This design was run with a modified .lib file in place of the original IHP SG13G2 PDK's. Gate delays, capacitances and power were changed (see the excerpt below), so these are not the results of the original IHP SG13G2. The PDK's .lef, .gds and wire RC files are unchanged.

===== src/rtl/regbank_param.sv =====
// regbank_param
//   Parametrised register bank with two combinational read ports and one
//   write port. An optional hardwired zero register makes register 0 read as
//   zero and ignore writes. A sequential clear engine sweeps the whole array
//   to zero on request and reports progress with a busy/done handshake.
//
//   Optional feature (macro REGBANK_BYPASS_EN):
//     When defined, a same-cycle write is forwarded to any read port that
//     addresses the written register. When undefined, reads always return
//     the stored contents.
//
// Parameters:
//   DATA_W   - register width
//   ADDR_W   - address width, depth is 2**ADDR_W
//   ZERO_REG - 1: register 0 is hardwired to zero, 0: ordinary register
//
// Ports:
//   ck         in   clock, rising edge
//   reset_bank in   asynchronous active-low reset
//   A1, A2     in   read addresses
//   A3         in   write address
//   WD3        in   write data
//   WE3        in   write enable (ignored while busy)
//   clr_req    in   start a clear sweep (honoured in IDLE only)
//   RD1, RD2   out  read data (forced to zero while busy or in reset)
//   busy       out  registered, high during the sweep
//   clr_done   out  registered, one-cycle pulse when the sweep completes
module regbank_param #(
  parameter int DATA_W   = 32,
  parameter int ADDR_W   = 5,
  parameter int ZERO_REG = 1
) (
  input  logic              ck,
  input  logic              reset_bank,
  input  logic [ADDR_W-1:0] A1,
  input  logic [ADDR_W-1:0] A2,
  input  logic [ADDR_W-1:0] A3,
  input  logic [DATA_W-1:0] WD3,
  input  logic              WE3,
  input  logic              clr_req,
  output logic [DATA_W-1:0] RD1,
  output logic [DATA_W-1:0] RD2,
  output logic              busy,
  output logic              clr_done
);

  localparam int DEPTH = 1 << ADDR_W;

  typedef enum logic [1:0] {
    IDLE,
    CLEAR,
    DONE
  } state_t;

  state_t            state;
  state_t            state_n;
  logic [ADDR_W-1:0] cnt;
  logic [ADDR_W-1:0] cnt_n;
  logic              sweep_en;
  logic              wr_en;
  logic [DATA_W-1:0] mem [DEPTH];

  // A write lands only outside the sweep, and never into a hardwired
  // register 0.
  assign wr_en = WE3 && !busy && !((ZERO_REG != 0) && (A3 == '0));

  // State register plus the registered busy/clr_done outputs. The outputs
  // are derived from the next state so they line up with the state itself
  // while remaining free of combinational glitches.
  always_ff @(posedge ck or negedge reset_bank) begin
    if (!reset_bank) begin
      state    <= IDLE;
      cnt      <= '0;
      busy     <= 1'b0;
      clr_done <= 1'b0;
    end else begin
      state    <= state_n;
      cnt      <= cnt_n;
      busy     <= (state_n == CLEAR);
      clr_done <= (state_n == DONE);
    end
  end

  // Next-state logic for the clear engine. The sweep stops on the terminal
  // count rather than on wrap, so the counter is parked at zero instead of
  // overflowing on the last register.
  always_comb begin
    state_n  = state;
    cnt_n    = cnt;
    sweep_en = 1'b0;
    case (state)
      IDLE: begin
        if (clr_req) begin
          state_n = CLEAR;
          cnt_n   = '0;
        end
      end
      CLEAR: begin
        sweep_en = 1'b1;
        if (cnt == {ADDR_W{1'b1}}) begin
          state_n = DONE;
          cnt_n   = '0;
        end else begin
          cnt_n = cnt + {{(ADDR_W-1){1'b0}}, 1'b1};
        end
      end
      DONE: begin
        state_n = IDLE;
      end
      default: begin
        state_n = IDLE;
        cnt_n   = '0;
      end
    endcase
  end

  // Register array. The sweep and the write port never act in the same
  // cycle because writes are blocked while busy.
  always_ff @(posedge ck or negedge reset_bank) begin
    if (!reset_bank) begin
      for (int i = 0; i < DEPTH; i++) begin
        mem[i] <= '0;
      end
    end else begin
      if (sweep_en) begin
        mem[cnt] <= '0;
      end else if (wr_en) begin
        mem[A3] <= WD3;
      end
    end
  end

  // Read port 1. The forced-zero rule is applied last so it overrides both
  // the stored value and any forwarded write data.
  always_comb begin
    RD1 = mem[A1];
    if ((ZERO_REG != 0) && (A1 == '0)) begin
      RD1 = '0;
    end
`ifdef REGBANK_BYPASS_EN
    if (wr_en && (A1 == A3)) begin
      RD1 = WD3;
    end
`endif
    if (busy || !reset_bank) begin
      RD1 = '0;
    end
  end

  // Read port 2, identical in behaviour to port 1.
  always_comb begin
    RD2 = mem[A2];
    if ((ZERO_REG != 0) && (A2 == '0)) begin
      RD2 = '0;
    end
`ifdef REGBANK_BYPASS_EN
    if (wr_en && (A2 == A3)) begin
      RD2 = WD3;
    end
`endif
    if (busy || !reset_bank) begin
      RD2 = '0;
    end
  end

endmodule


===== config.mk =====
export PLATFORM = ihp-sg13g2
export DESIGN_NAME = regbank_param
export DESIGN_NICKNAME = d
export VERILOG_FILES = /design/src/rtl/regbank_param.sv
export SDC_FILE = /design/constraint.sdc
export NUM_CORES = 2
export LEC_CHECK = 0
export BUFFER_PORTS_ARGS = -buffer_cell sg13g2_buf_2
export CAP_MARGIN = 40
export CORE_MARGIN = 24
export CORE_UTILIZATION = 60
export CTS_CLUSTER_SIZE = 7
export DETAILED_ROUTE_END_ITERATION = 8
export LIB_FILES = /design/modified/sg13g2_stdcell_typ_1p20V_25C.lib
export PLACE_DENSITY = 0.81
export REMOVE_ABC_BUFFERS = 1
export SYNTH_ARGS = -nofsm -noshare
export SYNTH_HDL_FRONTEND = slang
export SYNTH_SLANG_ARGS = --single-unit

===== constraint.sdc =====
create_clock -name ck -period 3 [get_ports ck]
set_input_delay 0.6 -clock ck [delete_from_list [all_inputs] [get_ports ck]]
set_output_delay 0.6 -clock ck [all_outputs]
set_load 0.05 [all_outputs]

===== ihp-sg13g2_excerpts/config.mk =====
# From ihp-sg13g2/config.mk (excerpt)
# The design's config.mk overrides what is set with ?=.
export DONT_USE_CELLS += \
sg13g2_lgcp_1 \
sg13g2_sighold \
sg13g2_slgcp_1 \
sg13g2_dfrbp_2
export IO_PLACER_V ?= Metal2
export IO_PLACER_H ?= Metal3
export MIN_ROUTING_LAYER    ?= Metal2
export MAX_ROUTING_LAYER    ?= Metal5

===== ihp-sg13g2_excerpts/tech.lef =====
# From ihp-sg13g2/lef/sg13g2_tech.lef (excerpt)
LAYER Metal2
  TYPE ROUTING ;
  DIRECTION VERTICAL ;
  PITCH 0.48 ;
  WIDTH 0.20 ;
END Metal2
LAYER Metal3
  TYPE ROUTING ;
  DIRECTION HORIZONTAL ;
  PITCH 0.42 ;
  WIDTH 0.20 ;
END Metal3
LAYER Metal4
  TYPE ROUTING ;
  DIRECTION VERTICAL ;
  PITCH 0.48 ;
  WIDTH 0.20 ;
END Metal4
LAYER Metal5
  TYPE ROUTING ;
  DIRECTION HORIZONTAL ;
  PITCH 0.42 ;
  WIDTH 0.20 ;
END Metal5
# From ihp-sg13g2/lef/sg13g2_stdcell.lef (excerpt)
SITE CoreSite
  CLASS CORE ;
  SIZE 0.48 BY 3.78 ;
END CoreSite

===== ihp-sg13g2_excerpts/setRC.tcl =====
# From ihp-sg13g2/setRC.tcl (excerpt)
# Resistance in kohm and capacitance in pF, per um of wire. Final timing uses extracted values instead.
set_layer_rc -layer Metal2 -resistance 2.53519E-03 -capacitance 1.69121E-04
set_layer_rc -layer Metal3 -resistance 1.54329E-03 -capacitance 1.82832E-04
set_layer_rc -layer Metal4 -resistance 6.31424E-04 -capacitance 1.66454E-04
set_layer_rc -layer Metal5 -resistance 6.84051E-04 -capacitance 8.57431E-05
set_wire_rc -signal -resistance 2.07259E-03 -capacitance 1.73072E-04
set_wire_rc -clock -resistance 2.48603E-03 -capacitance 1.44812E-04

===== ihp-sg13g2_excerpts/modified/cells.lib =====
/* modified .lib: these are not the original PDK's values */
/* An excerpt, not the whole library; the values are the modified ones that the flow read. It holds,
   for a selection of cell families, the type with the most total area after synthesis. It also
   covers part of the worst setup path after synthesis. Some of that path's arcs have their delay
   table, with only the index points near the path's slews and loads. Of an arc's conditions, only
   those that set its delay on the path are kept. The other tables are samples, cut to their first
   index points. Everything else is left out. */
/* /design/modified/sg13g2_stdcell_typ_1p20V_25C.lib (modified) */
library (sg13g2_stdcell_typ_1p20V_25C) {
  delay_model : table_lookup;
  capacitive_load_unit (1,pf);
  leakage_power_unit : "1pW";
  time_unit : "1ns";
  voltage_unit : "1V";
  input_threshold_pct_fall : 50;
  input_threshold_pct_rise : 50;
  nom_voltage : 1.2;
  output_threshold_pct_fall : 50;
  output_threshold_pct_rise : 50;
  slew_lower_threshold_pct_fall : 20;
  slew_lower_threshold_pct_rise : 20;
  slew_upper_threshold_pct_fall : 80;
  slew_upper_threshold_pct_rise : 80;
  power_lut_template (POWER_7x7ds1) {
    variable_1 : input_transition_time;
    variable_2 : total_output_net_capacitance;
  }
  lu_table_template (TIMING_DELAY_7x7ds1) {
    variable_1 : input_net_transition;
    variable_2 : total_output_net_capacitance;
  }
  power_lut_template (passive_POWER_7x1ds1) {
    variable_1 : input_transition_time;
  }
  cell (sg13g2_a221oi_1) {
    area : 14.5152;
    cell_leakage_power : 129.442;
    pin (Y) {
      direction : "output";
      function : "!((A1*A2)+(B1*B2)+C1)";
      max_capacitance : 0.3;
      timing () {
        related_pin : "A2";
        timing_sense : negative_unate;
        timing_type : combinational;
        when : "(A1 * !B1 * !B2 * !C1)";
        cell_fall (TIMING_DELAY_7x7ds1) {
          index_1 ("0.0186, 0.0966");
          index_2 ("0.001, 0.0234");
          values ( \
            "0.0375378, 0.105614", \
            "0.0601075, 0.131009" \
          );
        }
      }
    }
    pin (A1) {
      direction : "input";
      capacitance : 0.00213592;
    }
    pin (A2) {
      direction : "input";
      capacitance : 0.00216178;
    }
    pin (B1) {
      direction : "input";
      capacitance : 0.00210566;
    }
    pin (B2) {
      direction : "input";
      capacitance : 0.00217482;
    }
    pin (C1) {
      direction : "input";
      capacitance : 0.00205625;
    }
  }
  cell (sg13g2_and2_1) {
    area : 9.072;
    cell_leakage_power : 161.004;
    pin (X) {
      direction : "output";
      function : "(A*B)";
      max_capacitance : 0.3;
      timing () {
        related_pin : "A";
        timing_sense : positive_unate;
        timing_type : combinational;
        cell_rise (TIMING_DELAY_7x7ds1) {
          index_1 ("0.0186, 0.0966, 0.174");
          index_2 ("0.001, 0.0234, 0.039");
          values ( \
            "0.052375, 0.106715, 0.14124", \
            "0.0778049, 0.132914, 0.167379", \
            "0.0944927, 0.150254, 0.184898" \
          );
        }
      }
    }
    pin (A) {
      direction : "input";
      capacitance : 0.00274596;
    }
    pin (B) {
      direction : "input";
      capacitance : 0.00273901;
    }
  }
  cell (sg13g2_buf_4) {
    area : 14.5152;
    cell_leakage_power : 529.646;
    pin (X) {
      direction : "output";
      function : "A";
      max_capacitance : 1.2;
      timing () {
        related_pin : "A";
        timing_sense : positive_unate;
        timing_type : combinational;
        cell_fall (TIMING_DELAY_7x7ds1) {
          index_1 ("0.0186, 0.0966");
          index_2 ("0.001, 0.0936");
          values ( \
            "0.0487068, 0.0987839", \
            "0.0778792, 0.128743" \
          );
        }
      }
    }
    pin (A) {
      direction : "input";
      capacitance : 0.00303576;
    }
  }
  cell (sg13g2_buf_8) {
    area : 23.5872;
    pin (X) {
      direction : "output";
      function : "A";
      max_capacitance : 2.4;
      timing () {
        related_pin : "A";
        timing_sense : positive_unate;
        timing_type : combinational;
        cell_fall (TIMING_DELAY_7x7ds1) {
          index_1 ("0.0186, 0.0966");
          index_2 ("0.001, 0.1872, 0.312");
          values ( \
            "0.0491718, 0.100296, 0.128156", \
            "0.0781544, 0.130222, 0.158129" \
          );
        }
      }
    }
    pin (A) {
      direction : "input";
      capacitance : 0.00702394;
    }
  }
  cell (sg13g2_dfrbpq_1) {
    area : 48.9888;
    cell_leakage_power : 653.46;
    pin (Q) {
      direction : "output";
      function : "IQ";
      max_capacitance : 0.3;
      timing () {
        related_pin : "CLK";
        timing_sense : non_unate;
        timing_type : rising_edge;
        cell_rise (TIMING_DELAY_7x7ds1) {
          index_1 ("0.0186, 0.0966, 0.174");
          index_2 ("0.001, 0.0234, 0.039");
          values ( \
            "0.109418, 0.155089, 0.18541", \
            "0.135718, 0.181791, 0.212194", \
            "0.153686, 0.199675, 0.23007" \
          );
        }
      }
    }
    pin (CLK) {
      direction : "input";
      capacitance : 0.00216035;
      internal_power () {
        rise_power (passive_POWER_7x1ds1) {
          index_1 ("0.0186, 0.0966");
          values ( \
            "0.0112677, 0.0108737" \
          );
        }
      }
    }
    pin (D) {
      direction : "input";
      capacitance : 0.0011073;
    }
    pin (RESET_B) {
      direction : "input";
      capacitance : 0.00396759;
    }
    ff (IQ,IQN) {
      clear : "RESET_B'";
      clocked_on : "CLK";
      next_state : "D";
    }
  }
  cell (sg13g2_inv_1) {
    area : 5.4432;
    cell_leakage_power : 53.5527;
    pin (Y) {
      direction : "output";
      function : "!(A)";
      max_capacitance : 0.3;
      timing () {
        related_pin : "A";
        timing_sense : negative_unate;
        timing_type : combinational;
        cell_rise (TIMING_DELAY_7x7ds1) {
          index_1 ("0.0186, 0.0966, 0.174");
          index_2 ("0.001, 0.0234, 0.039");
          values ( \
            "0.0234438, 0.0967825, 0.146076", \
            "0.0454101, 0.145212, 0.19647", \
            "0.0563836, 0.183574, 0.24081" \
          );
        }
      }
    }
    pin (A) {
      direction : "input";
      capacitance : 0.00263805;
    }
  }
  cell (sg13g2_mux2_1) {
    area : 18.144;
    pin (X) {
      direction : "output";
      function : "(!S*A0)+(S*A1)";
      max_capacitance : 0.3;
      timing () {
        related_pin : "A1";
        timing_sense : positive_unate;
        timing_type : combinational;
        cell_rise (TIMING_DELAY_7x7ds1) {
          index_1 ("0.0186, 0.0966, 0.174");
          index_2 ("0.001, 0.0234");
          values ( \
            "0.0880329, 0.175147", \
            "0.127187, 0.216248", \
            "0.15344, 0.245507" \
          );
        }
      }
    }
    pin (A0) {
      direction : "input";
      capacitance : 0.00225225;
    }
    pin (A1) {
      direction : "input";
      capacitance : 0.00233653;
    }
    pin (S) {
      direction : "input";
      capacitance : 0.00409075;
    }
  }
  cell (sg13g2_mux4_1) {
    area : 38.1024;
    cell_leakage_power : 502.173;
    pin (X) {
      direction : "output";
      function : "(A0*(!S0*!S1))+(A1*(S0*!S1))+(A2*(!S0*S1))+(A3*(S0*S1))";
      max_capacitance : 0.3;
      timing () {
        related_pin : "S0";
        timing_sense : negative_unate;
        timing_type : combinational;
        when : "(A2 * !A3 * S1)";
        cell_rise (TIMING_DELAY_7x7ds1) {
          index_1 ("0.0186, 0.0966, 0.174");
          index_2 ("0.001, 0.0234, 0.039");
          values ( \
            "0.209177, 0.305118, 0.358798", \
            "0.253565, 0.349895, 0.403271", \
            "0.283502, 0.37934, 0.43303" \
          );
        }
      }
      internal_power () {
        related_pin : "S1";
        rise_power (POWER_7x7ds1) {
          index_1 ("0.0186, 0.0966");
          index_2 ("0.001, 0.0234");
          values ( \
            "0.00498243, 0.0051829", \
            "0.00517901, 0.00542182" \
          );
        }
      }
    }
    pin (A0) {
      direction : "input";
      capacitance : 0.00225374;
    }
    pin (A1) {
      direction : "input";
      capacitance : 0.00223539;
    }
    pin (A2) {
      direction : "input";
      capacitance : 0.00225265;
    }
    pin (A3) {
      direction : "input";
      capacitance : 0.00230268;
    }
    pin (S0) {
      direction : "input";
      capacitance : 0.00668151;
    }
    pin (S1) {
      direction : "input";
      capacitance : 0.00406462;
    }
  }
  cell (sg13g2_nand2_1) {
    area : 7.2576;
    cell_leakage_power : 88.5577;
    pin (Y) {
      direction : "output";
      function : "!(A*B)";
      max_capacitance : 0.3;
      timing () {
        related_pin : "A";
        timing_sense : negative_unate;
        timing_type : combinational;
        cell_rise (TIMING_DELAY_7x7ds1) {
          index_1 ("0.0186, 0.0966");
          index_2 ("0.001, 0.0234");
          values ( \
            "0.0140852, 0.0538534", \
            "0.0270975, 0.0802981" \
          );
        }
      }
    }
    pin (A) {
      direction : "input";
      capacitance : 0.00202015;
    }
    pin (B) {
      direction : "input";
      capacitance : 0.00208468;
    }
  }
  cell (sg13g2_nor2b_1) {
    area : 9.072;
    cell_leakage_power : 201.9;
    pin (Y) {
      direction : "output";
      function : "!(A+!B_N)";
      max_capacitance : 0.3;
    }
    pin (A) {
      direction : "input";
      capacitance : 0.00233878;
    }
    pin (B_N) {
      direction : "input";
      capacitance : 0.00181274;
    }
  }
  cell (sg13g2_nor4_1) {
    area : 10.8864;
    pin (Y) {
      direction : "output";
      function : "!(A+B+C+D)";
      max_capacitance : 0.3;
      timing () {
        related_pin : "B";
        timing_sense : negative_unate;
        timing_type : combinational;
        cell_rise (TIMING_DELAY_7x7ds1) {
          index_1 ("0.0186, 0.0966");
          index_2 ("0.0234, 0.039, 0.0648");
          values ( \
            "0.37026, 0.549837, 0.846609", \
            "0.396025, 0.576189, 0.873413" \
          );
        }
      }
    }
    pin (A) {
      direction : "input";
      capacitance : 0.0023894;
    }
    pin (B) {
      direction : "input";
      capacitance : 0.0024024;
    }
    pin (C) {
      direction : "input";
      capacitance : 0.00237786;
    }
    pin (D) {
      direction : "input";
      capacitance : 0.00226607;
    }
  }
  cell (sg13g2_o21ai_1) {
    area : 9.072;
    cell_leakage_power : 102.578;
    pin (Y) {
      direction : "output";
      function : "!((A1+A2)*B1)";
      max_capacitance : 0.3;
      timing () {
        related_pin : "A1";
        timing_sense : negative_unate;
        timing_type : combinational;
        cell_rise (TIMING_DELAY_7x7ds1) {
          index_1 ("0.0186, 0.0966");
          index_2 ("0.001, 0.0234, 0.039");
          values ( \
            "0.0782046, 0.261644, 0.387251", \
            "0.111558, 0.299557, 0.425496" \
          );
        }
      }
      internal_power () {
        related_pin : "B1";
        rise_power (POWER_7x7ds1) {
          index_1 ("0.0186, 0.0966, 0.174");
          index_2 ("0.001, 0.0234, 0.039");
          values ( \
            "0.00179519, 0.00233957, 0.00233149", \
            "0.00163261, 0.00208938, 0.00213069", \
            "0.00178979, 0.00193604, 0.00208058" \
          );
        }
      }
    }
    pin (A1) {
      direction : "input";
      capacitance : 0.00300068;
    }
    pin (A2) {
      direction : "input";
      capacitance : 0.00297313;
    }
    pin (B1) {
      direction : "input";
      capacitance : 0.00285657;
    }
  }
  cell (sg13g2_or2_1) {
    area : 9.072;
    cell_leakage_power : 105.703;
    pin (X) {
      direction : "output";
      function : "(A+B)";
      max_capacitance : 0.3;
      timing () {
        related_pin : "A";
        timing_sense : positive_unate;
        timing_type : combinational;
        cell_rise (TIMING_DELAY_7x7ds1) {
          index_1 ("0.0186, 0.0966");
          index_2 ("0.001, 0.0234");
          values ( \
            "0.035511, 0.0770748", \
            "0.0589242, 0.100818" \
          );
        }
      }
    }
    pin (A) {
      direction : "input";
      capacitance : 0.00229594;
    }
    pin (B) {
      direction : "input";
      capacitance : 0.00213632;
    }
  }
  cell (sg13g2_xor2_1) {
    area : 14.5152;
    cell_leakage_power : 255.047;
    pin (X) {
      direction : "output";
      function : "(A^B)";
      max_capacitance : 0.3;
      timing () {
        related_pin : "A";
        timing_sense : non_unate;
        timing_type : combinational;
        cell_rise (TIMING_DELAY_7x7ds1) {
          index_1 ("0.0186, 0.0966");
          index_2 ("0.001, 0.0234");
          values ( \
            "0.0505045, 0.163974", \
            "0.0751121, 0.19244" \
          );
        }
      }
    }
    pin (A) {
      direction : "input";
      capacitance : 0.00540055;
    }
    pin (B) {
      direction : "input";
      capacitance : 0.00482747;
    }
  }
}

The following results are with the modified .lib, not the original.
# ---- The excerpt's cells in the synthesized netlist
# lib_cell n area_um2
set synth_cell_usage {}
lappend synth_cell_usage {dfrbpq_1 1031 50507.5}
lappend synth_cell_usage {mux4_1 343 13069.1}
lappend synth_cell_usage {o21ai_1 922 8364.4}
lappend synth_cell_usage {nand2_1 834 6052.8}
lappend synth_cell_usage {mux2_1 208 3774.0}
lappend synth_cell_usage {buf_4 210 3048.2}
lappend synth_cell_usage {a221oi_1 179 2598.2}
lappend synth_cell_usage {buf_8 95 2240.8}
lappend synth_cell_usage {and2_1 152 1378.9}
lappend synth_cell_usage {inv_1 208 1132.2}
lappend synth_cell_usage {nor2b_1 112 1016.1}
lappend synth_cell_usage {nor4_1 9 98.0}
lappend synth_cell_usage {or2_1 10 90.7}
lappend synth_cell_usage {xor2_1 2 29.0}
lappend synth_cell_usage {{other types (20)} 1159 11414.6}
lappend synth_cell_usage {{all cells} 5474 104814.4}

# ---- Worst setup path after synthesis, arc by arc
# No wires, ideal clock.
dict set report synth_launch {
  kind {input to output}
  port_arrival_ns 0.6000
}
# lib_cell arc edge_in_out input_transition_ns fanout load_pF cell_delay_ns
set synth_path_arcs {}
lappend synth_path_arcs {buf_4 {A to X} {fall to fall} 0.0000 3 0.0167 0.0502}
lappend synth_path_arcs {buf_8 {A to X} {fall to fall} 0.0212 9 0.0530 0.0644}
lappend synth_path_arcs {mux4_1 {S0 to X} {fall to rise} 0.0275 1 0.0024 0.2201}
lappend synth_path_arcs {mux2_1 {A1 to X} {rise to rise} 0.0392 1 0.0022 0.1031}
lappend synth_path_arcs {a221oi_1 {A2 to Y} {rise to fall} 0.0354 1 0.0024 0.0467}
lappend synth_path_arcs {nor4_1 {B to Y} {fall to rise} 0.0458 1 0.0500 0.6856}
dict set report synth_path_end {
  arrival_ns 1.7702
  t_required_ns 2.4000
  setup_slack_ns 0.6298
}

The following results are with the modified .lib, not the original.
==> impl_metrics.ini <==
[worst_setup_path]
critical_path.reg2reg.startpoint = state[0]$_DFF_PN0_
arrival_ns = 2.18
timing.critical_path.to_type = output pin
required_worst_endpoint_ns = 2.40
worst-setup-path-type = in2out
worst-r2r-cell-count = 7
worstSetupStartpoint = A2[0]
capture_point_of_the_worst_reg_to_reg_path = mem[84]$_DFFE_PN0P_
critPathLaunchType = primary input
regToRegSetupSlack_ns = 1.03
worst-path-max-fanout = 8

[yosys]
synthesis.instances = 5474
yosys_warnings = 1
post_synth.cell_area_avg_um2 = 19.1
combined_area_of_all_synthesized_cells_um2 = 105000
synth.yosys.seq_area_share_pct = 48.2
ys.flop_type = sg13g2_dfrbpq_1
flops_latches_synth = 1031
synth_largest_area_cell = sg13g2_dfrbpq_1
synth_cell_types = 34
yosysTopAreaCellShare_pct = 48.2
synth_area_leaders = sg13g2_dfrbpq_1 48%, sg13g2_mux4_1 12%, sg13g2_o21ai_1 8.0%

[route]
firstDrtPassIters = 6
vias = 52900
drt_first_iter_violations = 6669
post_drt_wl_per_cell_um = 51.9
routed-wl-metal3_um = 138000
metal4_wirelength_um = 47800
drt_wl_total_um = 318000
post-route-drc-count = 0
routed_length_on_metal2_um = 127000
antenna_violating_nets_post_route = 0
vias_per_cell = 8.62

[clock_network]
cts_max_level = 5
resized_cells_post_cts = 0
clock_sinks = 1031
cts_buffers = 197
clk-insertion-delay-late_ns = 0.30
root_buffer = sg13g2_buf_16
clk_pin_slew_worst_paths_ns = 0.02
clock_tree_from_tritoncts = done
cts_hold_repair.buffers = 0
clk_path_buf_depth = 4
post_cts.repair.setup_buffers = 0

[global_route]
metal4_usage_pct = 4.82
grt_pass1_wl_um = 445000
grt_pass1_vias = 49500
gr-usage-metal3_pct = 28.7
largest_net_degree_at_the_start_of_global_routing = 17
global_route.overflow_total = 0
grt_antenna_before_repair = 0
global_route.peak_usage_layer = Metal2
metal2_usage_pct = 40.5
groute.usage.overall_pct = 18.3

[job]
max_cap_violations = 0

[timing]
finalSetupTns_ns = 0
relSlewSlack_pct = 69.9
fmax_ghz = 0.360
finalWorstSetupSlack_ns = 0.219
rsz0062_at_grt = no
setup_viol_count_final = 0
timing.final.hold_violations = 0
finalWorstPathRequiredPeriod_ns = 2.78
clock_skew_ns = 0.0119
report.final.slew_viol_count = 0
hold_slack_ns = 0.197
min_period_over_period_pct = 92.7
tightest_slew_ns = 0.755
number_of_max_fanout_violations_in_the_final_report = 1

[place]
placement.io_buffers = 116
finalWeightedCongestion = 0.575
dpl_worst_slack_ns = 0.244
dpl.hpwl_um = 232000

[min_path]
min_delay_path_depth = 1
min_path_type = reg2reg
hold_path_startpoint = mem[1014]$_DFFE_PN0P_
hold_end = mem[1014]$_DFFE_PN0P_

[power]
p_clk_share_pct = 33.0
power_share_of_the_combinational_group_pct = 10.8
power_switching_mw = 7.40
power_mw = 36.9
vdd_drop_max_mv = 8.51
internal-power_mw = 29.5
power-per-cell-area_nw_per_um2 = 323
sw_frac_of_total_pct = 20.1
leakagePower_nw = 4290
seq_power_share_pct = 56.2

[final_layout]
flow.area_growth_from_synthesis_pct = 9.03
post_route_cells_drive_above_1_share_pct = 6.91
fillers = 7357
antenna_cells = 0
final_nets = 6179

[floorplan]
area_of_the_core_um2 = 172000
num_tap_cells = 0
floorplan.die_area_um2 = 217000
num_io_pins = 117
standard_cell_rows = 109
die-width_um = 466
initial_utilization_pct = 60.9
floorplan.die.height_um = 466

[outcome]
violated_checks = max-fanout violations
run_status = complete, but fails checks
==> logic make-up after synthesis <==
logic type | count (synthesis) | synth area share [%]
xor+xnor | 3 | 0.0415
compound gates | 1614 | 15.8
flops | 1031 | 48.2
buf+inv | 890 | 9.34
mux | 551 | 16.1
simple gates | 1385 | 10.6
==> layout by cell type, fill, tap and decap left out <==
cell | netlist | routed
sg13g2_nor2b_1 | 112 | 112
sg13g2_buf_1 | 104 | 932
sg13g2_inv_4 | 2 | 3
sg13g2_or2_1 | 10 | 10
sg13g2_nor4_1 | 9 | 9
sg13g2_and3_1 | 13 | 13
sg13g2_mux4_1 | 343 | 343
sg13g2_nor2_2 | 1 | 1
sg13g2_nand4_1 | 5 | 5
sg13g2_xnor2_1 | 1 | 1
sg13g2_o21ai_1 | 922 | 922
sg13g2_a221oi_1 | 179 | 179
sg13g2_xor2_1 | 2 | 2
sg13g2_buf_16 | 4 | 209
sg13g2_inv_2 | 4 | 4
sg13g2_buf_2 | 263 | 198
sg13g2_and4_1 | 3 | 3
sg13g2_nand3_1 | 26 | 26
sg13g2_and2_1 | 152 | 152
sg13g2_buf_8 | 95 | 1
sg13g2_inv_1 | 208 | 208
sg13g2_a22oi_1 | 235 | 235
sg13g2_nand2b_2 | 1 | 1
sg13g2_dfrbpq_1 | 1031 | 1031
sg13g2_nand3b_1 | 5 | 5
sg13g2_nor2_1 | 71 | 71
sg13g2_nand2b_1 | 117 | 117
sg13g2_mux2_1 | 208 | 208
sg13g2_nand2_1 | 834 | 834
sg13g2_a21oi_1 | 139 | 139
sg13g2_nor3_1 | 19 | 19
sg13g2_nor3_2 | 7 | 7
sg13g2_a21o_1 | 139 | 139
==> worst max path at each step <==
stage	endpoint	slack, ns	cells after the start
2_1_floorplan	RD2[25]	0.44	5
3_3_place_gp	RD2[1]	0.23	8
3_5_place_dp	RD2[31]	0.24	10
4_1_cts	RD1[9]	0.23	7
5_1_grt	RD1[3]	0.15	9
6_report	RD2[31]	0.22	11
==> power groups by stage <==
| stage | registers, mW | clock network (mW) | logic [mW] |
|---|---|---|---|
| 2_1_floorplan | 20.6 | 0 | 1.64 |
| 3_3_place_gp | 20.7 | 0 | 3.67 |
| 3_5_place_dp | 20.8 | 0 | 3.74 |
| 4_1_cts | 20.7 | 11.9 | 3.81 |
| 5_1_grt | 20.8 | 12.5 | 4.15 |
| 6_report | 20.7 | 12.2 | 3.98 |
==> worst max-delay path, stage by stage <==
cell	delay, ns
sg13g2_buf_2	0.14
sg13g2_buf_2	0.16
sg13g2_buf_1	0.19
sg13g2_buf_2	0.14
sg13g2_buf_1	0.11
sg13g2_o21ai_1	0.08
sg13g2_a221oi_1	0.11
sg13g2_o21ai_1	0.11
sg13g2_a221oi_1	0.29
sg13g2_buf_1	0.12
sg13g2_buf_2	0.11
==> per-stage QoR <==
stage / area [um^2] / util, % / instances
floorplan: 96200 / - / 4798
global placement: 105000 / 60.9 / 5928
detailed placement: 105000 / 60.9 / 5929
CTS: 114000 / 66.4 / 6139
global route: 114000 / 66.4 / 6139
finish: 114000 / 66.4 / 6139
==> state kept, by name, indices dropped and copies added, names as in the netlist <==
name and flops:
mem 1024, cnt 5, clr_done 1, state 1
==> synthesized netlist by cell type, types with 5 or more instances <==
| library cell | instances |
|---|---|
| sg13g2_nand3b_1 | 5 |
| sg13g2_nand3_1 | 26 |
| sg13g2_buf_1 | 104 |
| sg13g2_a22oi_1 | 235 |
| sg13g2_and2_1 | 152 |
| sg13g2_a221oi_1 | 179 |
| sg13g2_nand2_1 | 834 |
| sg13g2_and3_1 | 13 |
| sg13g2_or2_1 | 10 |
| sg13g2_nor3_1 | 19 |
| sg13g2_buf_8 | 95 |
| sg13g2_mux4_1 | 343 |
| sg13g2_buf_4 | 210 |
| sg13g2_nand2b_1 | 117 |
| sg13g2_mux2_1 | 208 |
| sg13g2_nor2b_1 | 112 |
| sg13g2_nor2_1 | 71 |
| sg13g2_nand4_1 | 5 |
| sg13g2_a21oi_1 | 139 |
| sg13g2_o21ai_1 | 922 |
| sg13g2_a21o_1 | 139 |
| sg13g2_inv_1 | 208 |
| sg13g2_nor4_1 | 9 |
| sg13g2_nor3_2 | 7 |
| sg13g2_dfrbpq_1 | 1031 |
| sg13g2_buf_2 | 263 |
==> routing by layer <==
metal | share of wire, % | vias to the layer above
Metal2 | 40 | 25200
Metal5 | 2.0 | -
Metal3 | 43 | 5265
Metal4 | 15 | 465
Metal1 | - | 22000
==> layout make-up <==
cell class	count	area, um^2	share of cell area, %
flip-flops and latches	1031	50500	44.2
multi-input cells	3553	44500	39.0
clock buffers	209	9480	8.30
repair buffers	1131	8580	7.51
inverters	214	1180	1.04
clock inverters	1	10.9	0.00953
No activity file was read; power rests on OpenSTA's default activity.
